==> src/rtl/uart_pkg.sv <==
// Shared types and default register map for the memory-mapped UART transmitter.
package uart_pkg;
  typedef enum logic [1:0] {ST_IDLE, ST_START, ST_DATA, ST_STOP} tx_state_t;

  localparam logic [31:0] TX_ADDR_DEF   = 32'h0000_0400;
  localparam logic [31:0] STAT_ADDR_DEF = 32'h0000_0404;
  localparam int          OVF_CLR_BIT   = 2;

  typedef struct packed {
    logic        we;
    logic [31:0] adr;
    logic [31:0] wdata;
  } mmio_req_t;

  typedef struct packed {
    logic overflow;
    logic full;
    logic busy;
  } tx_stat_t;
endpackage

==> src/rtl/byte_fifo.sv <==
// Byte FIFO with occupancy count; full/empty come from the pre-edge count.
module byte_fifo #(
  parameter int DEPTH = 4
) (
  input  logic                     clk,
  input  logic                     reset,
  input  logic                     push,
  input  logic                     pop,
  input  logic [7:0]               din,
  output logic [7:0]               dout,
  output logic                     full,
  output logic                     empty,
  output logic [$clog2(DEPTH):0]   count
);
  localparam int AW = $clog2(DEPTH);
  localparam int CW = AW + 1;

  logic [7:0]    mem [DEPTH];
  logic [AW-1:0] wptr, rptr;
  logic          do_push, do_pop;

  assign full    = (count == CW'(DEPTH));
  assign empty   = (count == '0);
  assign do_push = push && !full;
  assign do_pop  = pop && !empty;
  assign dout    = mem[rptr];

  // DEPTH is a power of two, so pointer overflow is the modulo wrap.
  always_ff @(posedge clk or negedge reset) begin
    if (!reset) begin
      wptr  <= '0;
      rptr  <= '0;
      count <= '0;
    end else begin
      if (do_push) wptr <= wptr + 1'b1;
      if (do_pop)  rptr <= rptr + 1'b1;
      case ({do_push, do_pop})
        2'b10:   count <= count + 1'b1;
        2'b01:   count <= count - 1'b1;
        default: ;
      endcase
    end
  end

  always_ff @(posedge clk) begin
    if (do_push) mem[wptr] <= din;
  end
endmodule

==> src/rtl/mmio_uart_tx.sv <==
// Store-driven UART transmitter: TX register feeds a byte FIFO, status register
// reports overflow/full/busy and clears overflow on a write with bit 2 set.
module mmio_uart_tx
  import uart_pkg::*;
#(
  parameter int          CLKS_PER_BIT = 434,
  parameter int          FIFO_DEPTH   = 4,
  parameter logic [31:0] TX_ADDR      = TX_ADDR_DEF,
  parameter logic [31:0] STAT_ADDR    = STAT_ADDR_DEF
) (
  input  logic        clk,
  input  logic        reset,
  input  logic        MemWriteM,
  input  logic [31:0] DataAdrM,
  input  logic [31:0] WriteDataM,
  output logic [31:0] ReadDataIO,
  output logic        txd,
  output logic        busy
);
  localparam int             BW        = (CLKS_PER_BIT > 1) ? $clog2(CLKS_PER_BIT) : 1;
  localparam logic [BW-1:0]  BAUD_LAST = BW'(CLKS_PER_BIT - 1);

  mmio_req_t                   req;
  tx_stat_t                    stat;
  tx_state_t                   state, state_nx;
  logic [BW-1:0]               baud, baud_nx;
  logic [2:0]                  bit_idx, bit_idx_nx;
  logic [7:0]                  shreg, shreg_nx, fifo_dout;
  logic [$clog2(FIFO_DEPTH):0] count;
  logic                        push, pop, full, empty, clr, overflow, baud_end;
  logic                        unused_wdata;

  assign req          = '{we: MemWriteM, adr: DataAdrM, wdata: WriteDataM};
  assign push         = req.we && (req.adr == TX_ADDR);
  assign clr          = req.we && (req.adr == STAT_ADDR) && req.wdata[OVF_CLR_BIT];
  assign unused_wdata = ^req.wdata[31:8];

  byte_fifo #(.DEPTH(FIFO_DEPTH)) u_fifo (
    .clk   (clk),
    .reset (reset),
    .push  (push),
    .pop   (pop),
    .din   (req.wdata[7:0]),
    .dout  (fifo_dout),
    .full  (full),
    .empty (empty),
    .count (count)
  );

  // Sticky until cleared; a push that finds the FIFO full is lost.
  always_ff @(posedge clk or negedge reset) begin
    if (!reset)             overflow <= 1'b0;
    else if (clr)           overflow <= 1'b0;
    else if (push && full)  overflow <= 1'b1;
  end

  assign busy       = (state != ST_IDLE) || (count != '0);
  assign stat       = '{overflow: overflow, full: full, busy: busy};
  assign ReadDataIO = (DataAdrM == STAT_ADDR) ? {29'b0, stat} : 32'b0;
  assign baud_end   = (baud == BAUD_LAST);

  always_ff @(posedge clk or negedge reset) begin
    if (!reset) begin
      state   <= ST_IDLE;
      baud    <= '0;
      bit_idx <= '0;
      shreg   <= '0;
    end else begin
      state   <= state_nx;
      baud    <= baud_nx;
      bit_idx <= bit_idx_nx;
      shreg   <= shreg_nx;
    end
  end

  // txd decodes registered state so reset forces the line high without a clock.
  always_comb begin
    state_nx   = state;
    bit_idx_nx = bit_idx;
    shreg_nx   = shreg;
    pop        = 1'b0;
    txd        = 1'b1;
    baud_nx    = (state == ST_IDLE || baud_end) ? '0 : baud + 1'b1;
    case (state)
      ST_IDLE: begin
        if (!empty) begin
          pop      = 1'b1;
          shreg_nx = fifo_dout;
          state_nx = ST_START;
        end
      end
      ST_START: begin
        txd = 1'b0;
        if (baud_end) begin
          state_nx   = ST_DATA;
          bit_idx_nx = '0;
        end
      end
      ST_DATA: begin
        txd = shreg[bit_idx];
        if (baud_end) begin
          bit_idx_nx = bit_idx + 1'b1;
          if (bit_idx == 3'd7) state_nx = ST_STOP;
        end
      end
      ST_STOP: begin
        if (baud_end) begin
          if (!empty) begin
            pop      = 1'b1;
            shreg_nx = fifo_dout;
            state_nx = ST_START;
          end else begin
            state_nx = ST_IDLE;
          end
        end
      end
      default: state_nx = ST_IDLE;
    endcase
  end
endmodule

==> config.mk <==
export PLATFORM = asap7
export DESIGN_NAME = mmio_uart_tx
export DESIGN_NICKNAME = d
export VERILOG_FILES = /design/src/rtl/uart_pkg.sv /design/src/rtl/byte_fifo.sv /design/src/rtl/mmio_uart_tx.sv
export SDC_FILE = /design/constraint.sdc
export NUM_CORES = 1
export LEC_CHECK = 0
export ABC_AREA = 1
export BUFFER_PORTS_ARGS = -buffer_cell BUFx2_ASAP7_75t_R
export CORE_MARGIN = 2
export CORE_UTILIZATION = 59
export CORNER = BC
export DETAILED_ROUTE_END_ITERATION = 10
export GPL_TIMING_DRIVEN = 0
export PLACE_DENSITY = 0.88
export SETUP_SLACK_MARGIN = 20.0
export SYNTH_ARGS = -nofsm -noshare
export SYNTH_HDL_FRONTEND = slang
export SYNTH_SLANG_ARGS = --single-unit
export TNS_END_PERCENT = 10
==> constraint.sdc <==
# times in ps, capacitances in fF
create_clock -name clk -period 605 [get_ports clk]
set_clock_uncertainty 20 [all_clocks]
set_input_delay 30.25 -clock clk [delete_from_list [all_inputs] [get_ports clk]]
set_output_delay 30.25 -clock clk [all_outputs]
set_load 10 [all_outputs]
---- Yosys cells after proc, flatten, opt, wreduce, memory -nomap -nowiden ----
Memories as Yosys holds them, arrays and structs flattened.
Index checks and enable logic that the tools add are counted.
Widths: inputs -> output; s select.
word-level totals
  bits in registers ....................... 30
  bits in writable memories ............... 32
  bits of input ports ..................... 67
  output and inout port bits .............. 34
  word-level logic and storage cells ...... 78
  memories kept ........................... 1
memories
  name        depth  bits a word  rd ports  clocked after memory_dff  write ports  RTL line         source
  u_fifo.mem  4      8            1         0                         1            byte_fifo.sv:18  logic [7:0] mem [DEPTH];
cells by class
  add/sub/neg operators ................... 6
  $lt $le $gt $ge ......................... 1
  eq/ne operators ......................... 15
  muxes and demuxes ....................... 26
  reduce and logical (&&, ||, !) cells .... 21
operator list
  operator              count
  $eq 32x11->1 const B  2
  $mux 8                2
  $pmux 8 s2            1
  $pmux 3 s2            2
  $mux 2                5
  $ne 2x2->1 const B    5
  $reduce_bool 2->1     5
  $add 9x1->9 const B   1
  $eq 9x9->1 const B    1
  $mux 3                3
  $mux 9                1
  $mux 1                8
  $pmux 2 s4            1
  $add 3x1->3 const B   2
  $eq 2x2->1 const B    3
  $eq 3x3->1 const B    2
  $logic_and 1x1->1     6
  $reduce_and 5->1      1
  $add 2x1->2 const B   2
  $eq 2x1->1 const B    2
  $lt 3x4->1 const B    1
  $pmux 1 s2            2
  $bmux 1 s3            1
  $logic_not 3->1       1
  7 further kinds       9

---- Longest topological paths before layout ----
Gate-level depths: netlist (run 1).
  depth after elaboration ................. 7
  mapped depth ............................ 11
  mapped depth without buffers ............ 10

---- Modules after synthesis ----
A second synthesis (run 1) with hierarchy kept.
unflattened totals
  cells, all modules ...................... 407
  area total of the unflattened synthesis .. 53.144 um^2
by module, submodules not included
  module        instances  cells an instance  area each (um^2)  sequential area each (um^2)
  byte_fifo     1          191                26.754            11.985
  mmio_uart_tx  1          216                26.390            8.719

---- Worst setup path before layout (run 1) ----
OpenSTA, ideal clock, no wires.
  kind .................................... register to register
  start point ............................. register baud[4]
  end point ............................... register u_fifo.rptr[1]
  library setup time ...................... 14.7 ps
  arrival time ............................ 174.6 ps
  required time ........................... 570.3 ps
  setup slack ............................. 395.7 ps
  cell stages (with the launch flop) ...... 8
  path buffers ............................ 1
  period minus slack after synthesis ...... 209.3 ps
  cell sequence ........................... DFFASRHQNx1 > NOR2x2 > NAND2x2 > NOR3x2 > OAI21x1 > BUFx6f > NOR2x1 > XOR2x2
between the ends
  longest elaborated chain between the ends .. 4
RTL lines
  element                   RTL line             source
  start: declaration        mmio_uart_tx.sv:26   logic [BW-1:0] baud, baud_nx;
  start signal: assignment  mmio_uart_tx.sv:70   baud <= baud_nx;
  $eq 9x9->1                mmio_uart_tx.sv:60   assign baud_end = (baud == BAUD_LAST);
  $mux 1                    mmio_uart_tx.sv:107  if (baud_end) begin
  $pmux 1 s2                mmio_uart_tx.sv:84   case (state)
  $logic_and 1x1->1         byte_fifo.sv:25      assign do_pop = pop && !empty;
  end signal: assignment    byte_fifo.sv:36      if (do_pop) rptr <= rptr + 1'b1;
  end: declaration          byte_fifo.sv:19      logic [AW-1:0] wptr, rptr;
Every way passes these cells.
A chain may end at the register's enable or synchronous reset.

---- Worst setup path in the final report (run 1) ----
  start point ............................. register bit_idx[1]
  end point ............................... output txd
between the ends
  longest elaborated chain between the ends .. 3
RTL lines
  element                       RTL line             source
  start: declaration            mmio_uart_tx.sv:27   logic [2:0] bit_idx, bit_idx_nx;
  start signal: assignment      mmio_uart_tx.sv:71   bit_idx <= bit_idx_nx;
  $bmux 1 s3                    mmio_uart_tx.sv:100  txd = shreg[bit_idx];
  $mux 1 (not written as such)  mmio_uart_tx.sv:100
  $pmux 1 s2                    mmio_uart_tx.sv:84
  end: declaration              mmio_uart_tx.sv:17   output logic txd,
Every way passes these cells. The select of a mux whose other input is x is not followed.

==> summary.md, run 1 <==
| Metric | Value |
|---|---|
| Largest net degree at the start of global routing | `31` |
| Most used cell, CP | `INVx1` |
| Starting density of the core | `0.607` |
| Total congestion overflow | `0` |
| Die H | `13.4 microns` |
| Worst Path Arrival | `214 ps` |
| Netlist cell types | `31` |
| Kind of critical path | `reg -> out` |
| Commonest cells after routing, fill and taps aside | `BUFx2 (112), INVx1 (53), AO21x1 (53), NOR2x1 (49), OAI21x1 (39)` |
| Xor/xnor share of the synthesized area | `0.0221` |
| Worst Path Required | `555 ps` |
| Placed insts | `582` |
| Area grow syn2layout | `20.5%` |
| Setup TNS | `0 ps` |
| Max incr delay on CP | `53 ps` |
| Post-synthesis compound-gate area fraction | `0.226` |
| Clock slew at reported path FFs | `24 ps` |
| Detailed-route wire length | `952 microns` |
| H-tree depth | `3` |
| Total number of vias | `3718` |
| Comb pwr share | `0.145` |
| Root buffer cell | `BUFx2` |
| Sequential-to-total area share from yosys stat | `0.397` |
| First-pass GRT wire length | `1.59 mm` |
| Final setup fails | `0` |
| Router iterations before antenna repair | `4` |
| F_max | `3.78 GHz` |
| Seq pwr share | `0.502` |
| Sw Share | `0.319` |
| Simple logic cell fraction of the synthesized area | `0.237` |
| I/O pins | `101` |
| Core box area | `85.8 sq um` |
| Period minus WS final | `265 ps` |
| CP Buf/Inv Count | `3` |
| Worst Min Path Start | `WriteDataM[7]` |
| Design Area, Final | `62.8 sq um` |
| FILL cells | `467` |
| CP Capture Type | `output port` |
| Cell accounting for the most synthesized area | `DFFASRHQNx1` |
| Die width | `13.4 microns` |
| Clk Latency, worst-skew pair | `45 ps` |
| Placed cell areas | `60.0 sq um` |
| Top area cells in the synthesized netlist | `DFFASRHQNx1 (22%), DFFHQNx1 (18%), AO21x1 (8.9%)` |
| Clock sinks | `62` |
| Switching power | `82.2 uW` |
| Num rows | `34` |
| # nets final | `613` |
| Final GP Congestion | `0.538` |
| CTS tree | `built` |
| Crit-path slowest cell | `DFFASRHQNx1` |
| Crit share post-route | `0.437` |
| Syn Inst Count | `410` |
| Worst Path Max Fanout | `4` |
| Antenna Nets Post-Route | `0` |
| Pint | `175 uW` |
| Post-synthesis register bit count | `62` |
| YS warnings | `1` |
| CP delay by family, top | `buffers and inverters` |
| Hold WC Path Type | `in -> reg` |
| Adder-cell share of the synthesized area | `0.00252` |
| Final hold violation count | `0` |
| Share of layout cells above drive strength 1 | `0.296` |
| RR Startpoint | `baud[4]$_DFF_PN0_` |
| Status | `complete, no violations` |
| Via-per-instance ratio | `6.02` |
| DPL Wire Length | `774 microns` |
| Commonest non-fill, non-tap cell in the layout | `BUFx2` |
| Syn avg cell area | `0.127 sq um` |
| ANT cells | `0` |
| GRT Util Overall | `0.0666` |
| Max Buffers Root-to-Sink | `2` |
| Worst slew margin | `0.688` |
| DRC viols | `0` |
| Avg WL per Cell | `1.54 microns` |
| Top-area cell type share of the netlist area | `0.218` |
| Final cell count without fillers | `618` |
| PwrDens | `4100 nW/um^2` |
| Max Slew Vio Count | `0` |
| Critical Path Source Type | `register` |
| Die area | `179 sq um` |
| DR iter-0 viols | `50` |
| Number of global-route vias before repair | `3591` |
| Max-Cap Viols | `0` |
| Number of port buffers | `47` |
| RSZ-0062 raised after global routing | `false` |
| Largest family of logic cells by synthesized area | `simple AND/OR/NAND/NOR gates` |
| Cell area after synthesis | `52.1 sq um` |
| Crit path cell chain | `INVx1, NOR2x1, AO221x1, INVx1, AO21x1, OAI21x1, BUFx2` |
| Lkg Pwr | `38.2 nW` |
| Worst Tran Pin Value | `99.7 ps` |
| CP Launch Point | `bit_idx[1]$_DFFE_PN0P_` |
| Clock power frac | `0.353` |
| Total CTS buffers | `9` |
| Peak supply drop | `0.00113 V` |
==> worst paths after layout <==
check,depth (start not counted),slack (ps),end
max,7,340,txd
min,5,8,u_fifo.mem[2][7]$_DFFE_PP_
max reg2reg,7,379,u_fifo.rptr[1]$_DFFE_PN0P_
min reg2reg,2,24,u_fifo.mem[2][4]$_DFFE_PP_
max in group asynchronous,4,528,shreg[4]$_DFFE_PN0P_
min in group asynchronous,4,10,baud[8]$_DFF_PN0_
==> power groups by stage <==
stage	registers, mW	clock network (mW)	logic (mW)
floorplan	0.134	0	0.0253
global placement	0.134	0	0.0338
detailed placement	0.134	0	0.0340
CTS	0.129	0.0908	0.0367
global route	0.129	0.0962	0.0389
finish	0.129	0.0910	0.0373
==> cells in the mapped netlist <==
cell type and number:
AOI21x1 9, NAND3x1 3, AND4x1 1, MAJx2 1, OA21x2 4, AND5x1 1
TIELOx1 1, AND3x1 12, BUFx2 33, NOR2x2 2, OR2x2 1, AND4x2 1
INVx1 53, AO21x1 53, BUFx6f 5, INVx3 1, NOR3x2 1, NAND2x1 36
DFFHQNx1 32, NOR2x1 49, AO221x1 7, OAI21x1 39, XOR2x2 5, NAND2x2 6
BUFx12f 1, DFFASRHQNx1 30, INVx2 2, AND2x2 17, TIEHIx1 1, XOR2x1 2
AO32x1 1
==> final cells by class <==
type / instances / area, sq um / share of cell area
Tie cell: 59 / 2.58 / 0.0411
Tap cell: 68 / 1.98 / 0.0316
Multi-Input combinational cell: 251 / 25.4 / 0.405
Inverter: 56 / 2.51 / 0.0400
Timing Repair Buffer: 68 / 4.96 / 0.0790
Clock inverter: 3 / 0.248 / 0.00395
Buffer: 39 / 3.40 / 0.0541
Clock buffer: 12 / 0.977 / 0.0156
Sequential cell: 62 / 20.7 / 0.330
==> stage by stage <==
step | utilization | setup slack [ps] | hold slack (ps) | power (mW)
2_1_floorplan | - | 396 | -6.65 | 0.160
3_3_place_gp | 0.700 | 386 | 23.0 | 0.168
3_5_place_dp | 0.700 | 384 | 23.5 | 0.168
4_1_cts | 0.731 | 339 | 0.455 | 0.257
5_1_grt | 0.732 | 328 | 6.33 | 0.264
6_report | 0.732 | 340 | 7.93 | 0.257
==> worst register-to-register path: stages (launching register included) <==
cell,delay (ps)
DFFASRHQNx1,56
NOR2x2,19
NAND2x2,15
NOR3x2,15
OAI21x1,20
BUFx6f,20
NOR2x1,19
XOR2x2,29
==> metal layers <==
layer  GRT usage  wire, microns  share of wire  vias up
M1             -              -              -     1498
M2         0.131            323           0.34     1941
M3         0.140            486           0.51      202
M4        0.0181             69          0.072       77
M5        0.0334             73          0.077        0
M6             0              0              0        0
M7             0              0              0        -
==> cell families (layout without fill, tap and decap cells) <==
group                      count (synthesis)  count (layout)
AOI/OAI and AO/OA                        113             113
other                                      2              59
adders and majority gates                  1               1
buffers and inverters                     95             178
and+or+nand+nor                          130             130
xor gates and xnor gates                   7               7
DFF                                       62              62
==> repair_timing <==
action | in CTS | in global routing
hold buffers | 20 | 1
endpoints found under the hold margin | 63 | 4
resized for setup | 0 | 0
setup buffers | 0 | 0
==> flip-flops by register name, summed over array words and instances (netlist names) <==
name and count:
baud 9, bit_idx 3, overflow 1, shreg 8, state 2, u_fifo.count 3
u_fifo.mem 32, u_fifo.rptr 2, u_fifo.wptr 2
Power figures use the tool's default switching activity.
==> run 2, diff against run 1 <==
--- a/config.mk
+++ b/config.mk
@@ -8,11 +8,11 @@
 export ABC_AREA = 1
 export BUFFER_PORTS_ARGS = -buffer_cell BUFx2_ASAP7_75t_R
 export CORE_MARGIN = 2
-export CORE_UTILIZATION = 59
+export CORE_UTILIZATION = 49
 export CORNER = BC
 export DETAILED_ROUTE_END_ITERATION = 10
 export GPL_TIMING_DRIVEN = 0
-export PLACE_DENSITY = 0.88
+export PLACE_DENSITY = 0.78
 export SETUP_SLACK_MARGIN = 20.0
 export SYNTH_ARGS = -nofsm -noshare
 export SYNTH_HDL_FRONTEND = slang
==> constraint.sdc (replaced) <==
# times in ps, capacitances in fF
create_clock -name clk -period 240 [get_ports clk]
set_clock_uncertainty 20 [all_clocks]
set_input_delay 12 -clock clk [delete_from_list [all_inputs] [get_ports clk]]
set_output_delay 12 -clock clk [all_outputs]
set_load 10 [all_outputs]
==> run 2 against run 1 <==
  * Register-to-register slack worse by 360 ps
  * Combinational power rose to 2.7 times the previous value
  * Routed wire length up 7.5%
  * Die area up 14%
  * Via count up 2.2%
  * Core utilization down 8.7 points
  * Sequential share of layout area down 1.5 points
  * Critical path depth unchanged
  * First-iteration DRC count up 68%
  * Power rose to 2.6 times the previous value
  * Clock power rose to 2.7 times the previous value
  * Critical endpoint unchanged
  * Largest cell class unchanged
  * Largest power group unchanged
==> summary.md, run 2 (synthesis results as in run 1) <==
| Metric | Value |
|---|---|
| Status | `complete, no violations` |
| Peak supply drop | `0.00350 V` |
| Crit share post-route | `0.952` |
| H-tree depth | `3` |
| CP Capture Type | `output port` |
| # nets final | `645` |
| Period minus WS final | `229 ps` |
| Sw Share | `0.308` |
| Max reg flops | `32` |
| DRC viols | `0` |
| Final GP Congestion | `0.521` |
| Crit path cell chain | `INVx1, NOR2x1, AO221x1, INVx1, AO21x1, OAI21x1, BUFx6f` |
| Worst Path Arrival | `197 ps` |
| Setup TNS | `0 ps` |
| GRT Util Overall | `0.0620` |
| Biggest regs | `u_fifo.mem (32), baud (9), shreg (8)` |
| Worst Tran Pin Value | `98.0 ps` |
| Seq pwr share | `0.483` |
| Clk Latency, worst-skew pair | `46 ps` |
| Starting density of the core | `0.511` |
| Clock power frac | `0.369` |
| CP delay by family, top | `compound AO/OA/AOI/OAI gates` |
| CP Buf/Inv Count | `3` |
| Biggest register | `u_fifo.mem` |
| Max Slew Vio Count | `0` |
| Die H | `14.3 microns` |
| Most used cell, CP | `INVx1` |
| Number of global-route vias before repair | `3704` |
| Total CTS buffers | `9` |
| I/O pins | `101` |
| CTS tree | `built` |
| Via-per-instance ratio | `5.78` |
| First-pass GRT wire length | `1.70 mm` |
| Switching power | `208 uW` |
| Router iterations before antenna repair | `4` |
| F_max | `4.37 GHz` |
| ANT cells | `0` |
| Critical Path Source Type | `register` |
| DPL Wire Length | `798 microns` |
| Final hold violation count | `0` |
| Total number of vias | `3800` |
| RR Startpoint | `u_fifo.count[2]$_DFFE_PN0P_` |
| Final setup fails | `0` |
| Share of layout cells above drive strength 1 | `0.340` |
| Antenna Nets Post-Route | `0` |
| Detailed-route wire length | `1.02 mm` |
| Num rows | `37` |
| Hold WC Path Type | `in -> async` |
| Max Buffers Root-to-Sink | `2` |
| Die area | `205 sq um` |
| Comb pwr share | `0.149` |
| Root buffer cell | `BUFx2` |
| M2 Routed Length | `345 microns` |
| Kind of critical path | `reg -> out` |
| Avg WL per Cell | `1.56 microns` |
| Crit-path slowest cell | `DFFASRHQNx1` |
| Worst Path Required | `208 ps` |
| Final hold slack | `4.01 ps` |
| Clock sinks | `62` |
| Area grow syn2layout | `26.3%` |
| Worst Path Max Fanout | `4` |
| DR iter-0 viols | `84` |
| Clock slew at reported path FFs | `22 ps` |
| Die width | `14.3 microns` |
| Worst slew margin | `0.694` |
| M3 Wirelength | `539 microns` |
| CP Launch Point | `bit_idx[1]$_DFFE_PN0P_` |
| Number of port buffers | `47` |
| Commonest cells after routing, fill and taps aside | `BUFx2 (128), AO21x1 (53), INVx1 (52), NOR2x1 (48), OAI21x1 (39)` |
| Lkg Pwr | `41.4 nW` |
| M4 WL | `73 microns` |
| Core box area | `102 sq um` |
| RSZ-0062 raised after global routing | `true` |
| Commonest non-fill, non-tap cell in the layout | `BUFx2` |
| Largest net degree at the start of global routing | `31` |
| Pint | `467 uW` |
| Max-Cap Viols | `0` |
| PwrDens | `10300 nW/um^2` |
| Max incr delay on CP | `45 ps` |
| Total congestion overflow | `0` |
run 2: timing repair:
| action | 4_1_cts | 5_1_grt |
|---|---|---|
| gates resized for setup | 3 | 2 |
| hold buffers | 39 | 0 |
| setup buffers | 1 | 13 |
| setup endpoints to repair | 11 | 41 |
| hold endpoints to repair | 63 | 0 |
| gates cloned | 0 | 0 |
| pin swaps | 0 | 1 |
run 2: through the flow:
stage          std cells  cell area, sq um  worst slack (ps)  utilization  power, mW
6_report             657              65.8              11.4        0.645      0.675
3_5_place_dp         588              60.2              18.0        0.590      0.424
2_1_floorplan        467              54.6              30.7            -      0.402
4_1_cts              644              64.6              10.4        0.633      0.675
3_3_place_gp         588              60.2              20.5        0.590      0.424
5_1_grt              657              65.8              2.18        0.645      0.695
run 2: power by group through the flow:
stage	Clock (mW)	Sequential (mW)	Combinational, mW
after floorplan	0	0.338	0.0638
after global placement	0	0.338	0.0854
after detailed placement	0	0.338	0.0858
after CTS	0.251	0.326	0.0992
after global routing	0.264	0.326	0.105
final	0.249	0.326	0.100
run 2: per-layer routing:
layer,vias up,GRT usage
M7,-,0
M6,2,0
M5,2,0.0252
M4,65,0.0235
M3,180,0.134
M2,1987,0.118
M1,1564,-
run 2: worst register-to-register path, delay by kind of cell (launching register included):
kind | cells | stage delay [ps]
buffers and inverters | 3 | 43
DFF | 1 | 51
AOI/OAI and AO/OA | 1 | 17
and+or+nand+nor | 3 | 80
run 2: final cells by class:
class	count	area [sq um]
clock buffer	13	1.17
fill	557	36.2
buffer	39	3.40
tie	59	2.58
tap	74	2.16
clock inverter	3	0.219
timing repair buffer	100	7.57
sequential	62	20.7
inverter	56	2.52
multi-input combinational	251	25.5
run 2: path summary, 6_finish.rpt:
| check | depth (start not counted) | endpoint | slack, ps |
|---|---|---|---|
| worst max-delay path | 7 | txd | 11 |
| worst min-delay path | 5 | baud[7]$_DFF_PN0_ | 4 |
| worst max register to register | 7 | u_fifo.mem[2][3]$_DFFE_PP_ | 18 |
| worst min register to register | 2 | u_fifo.mem[3][2]$_DFFE_PP_ | 24 |
| max in group asynchronous | 5 | shreg[4]$_DFFE_PN0P_ | 170 |
| min in group clk | 5 | overflow$_DFFE_PN0P_ | 6 |
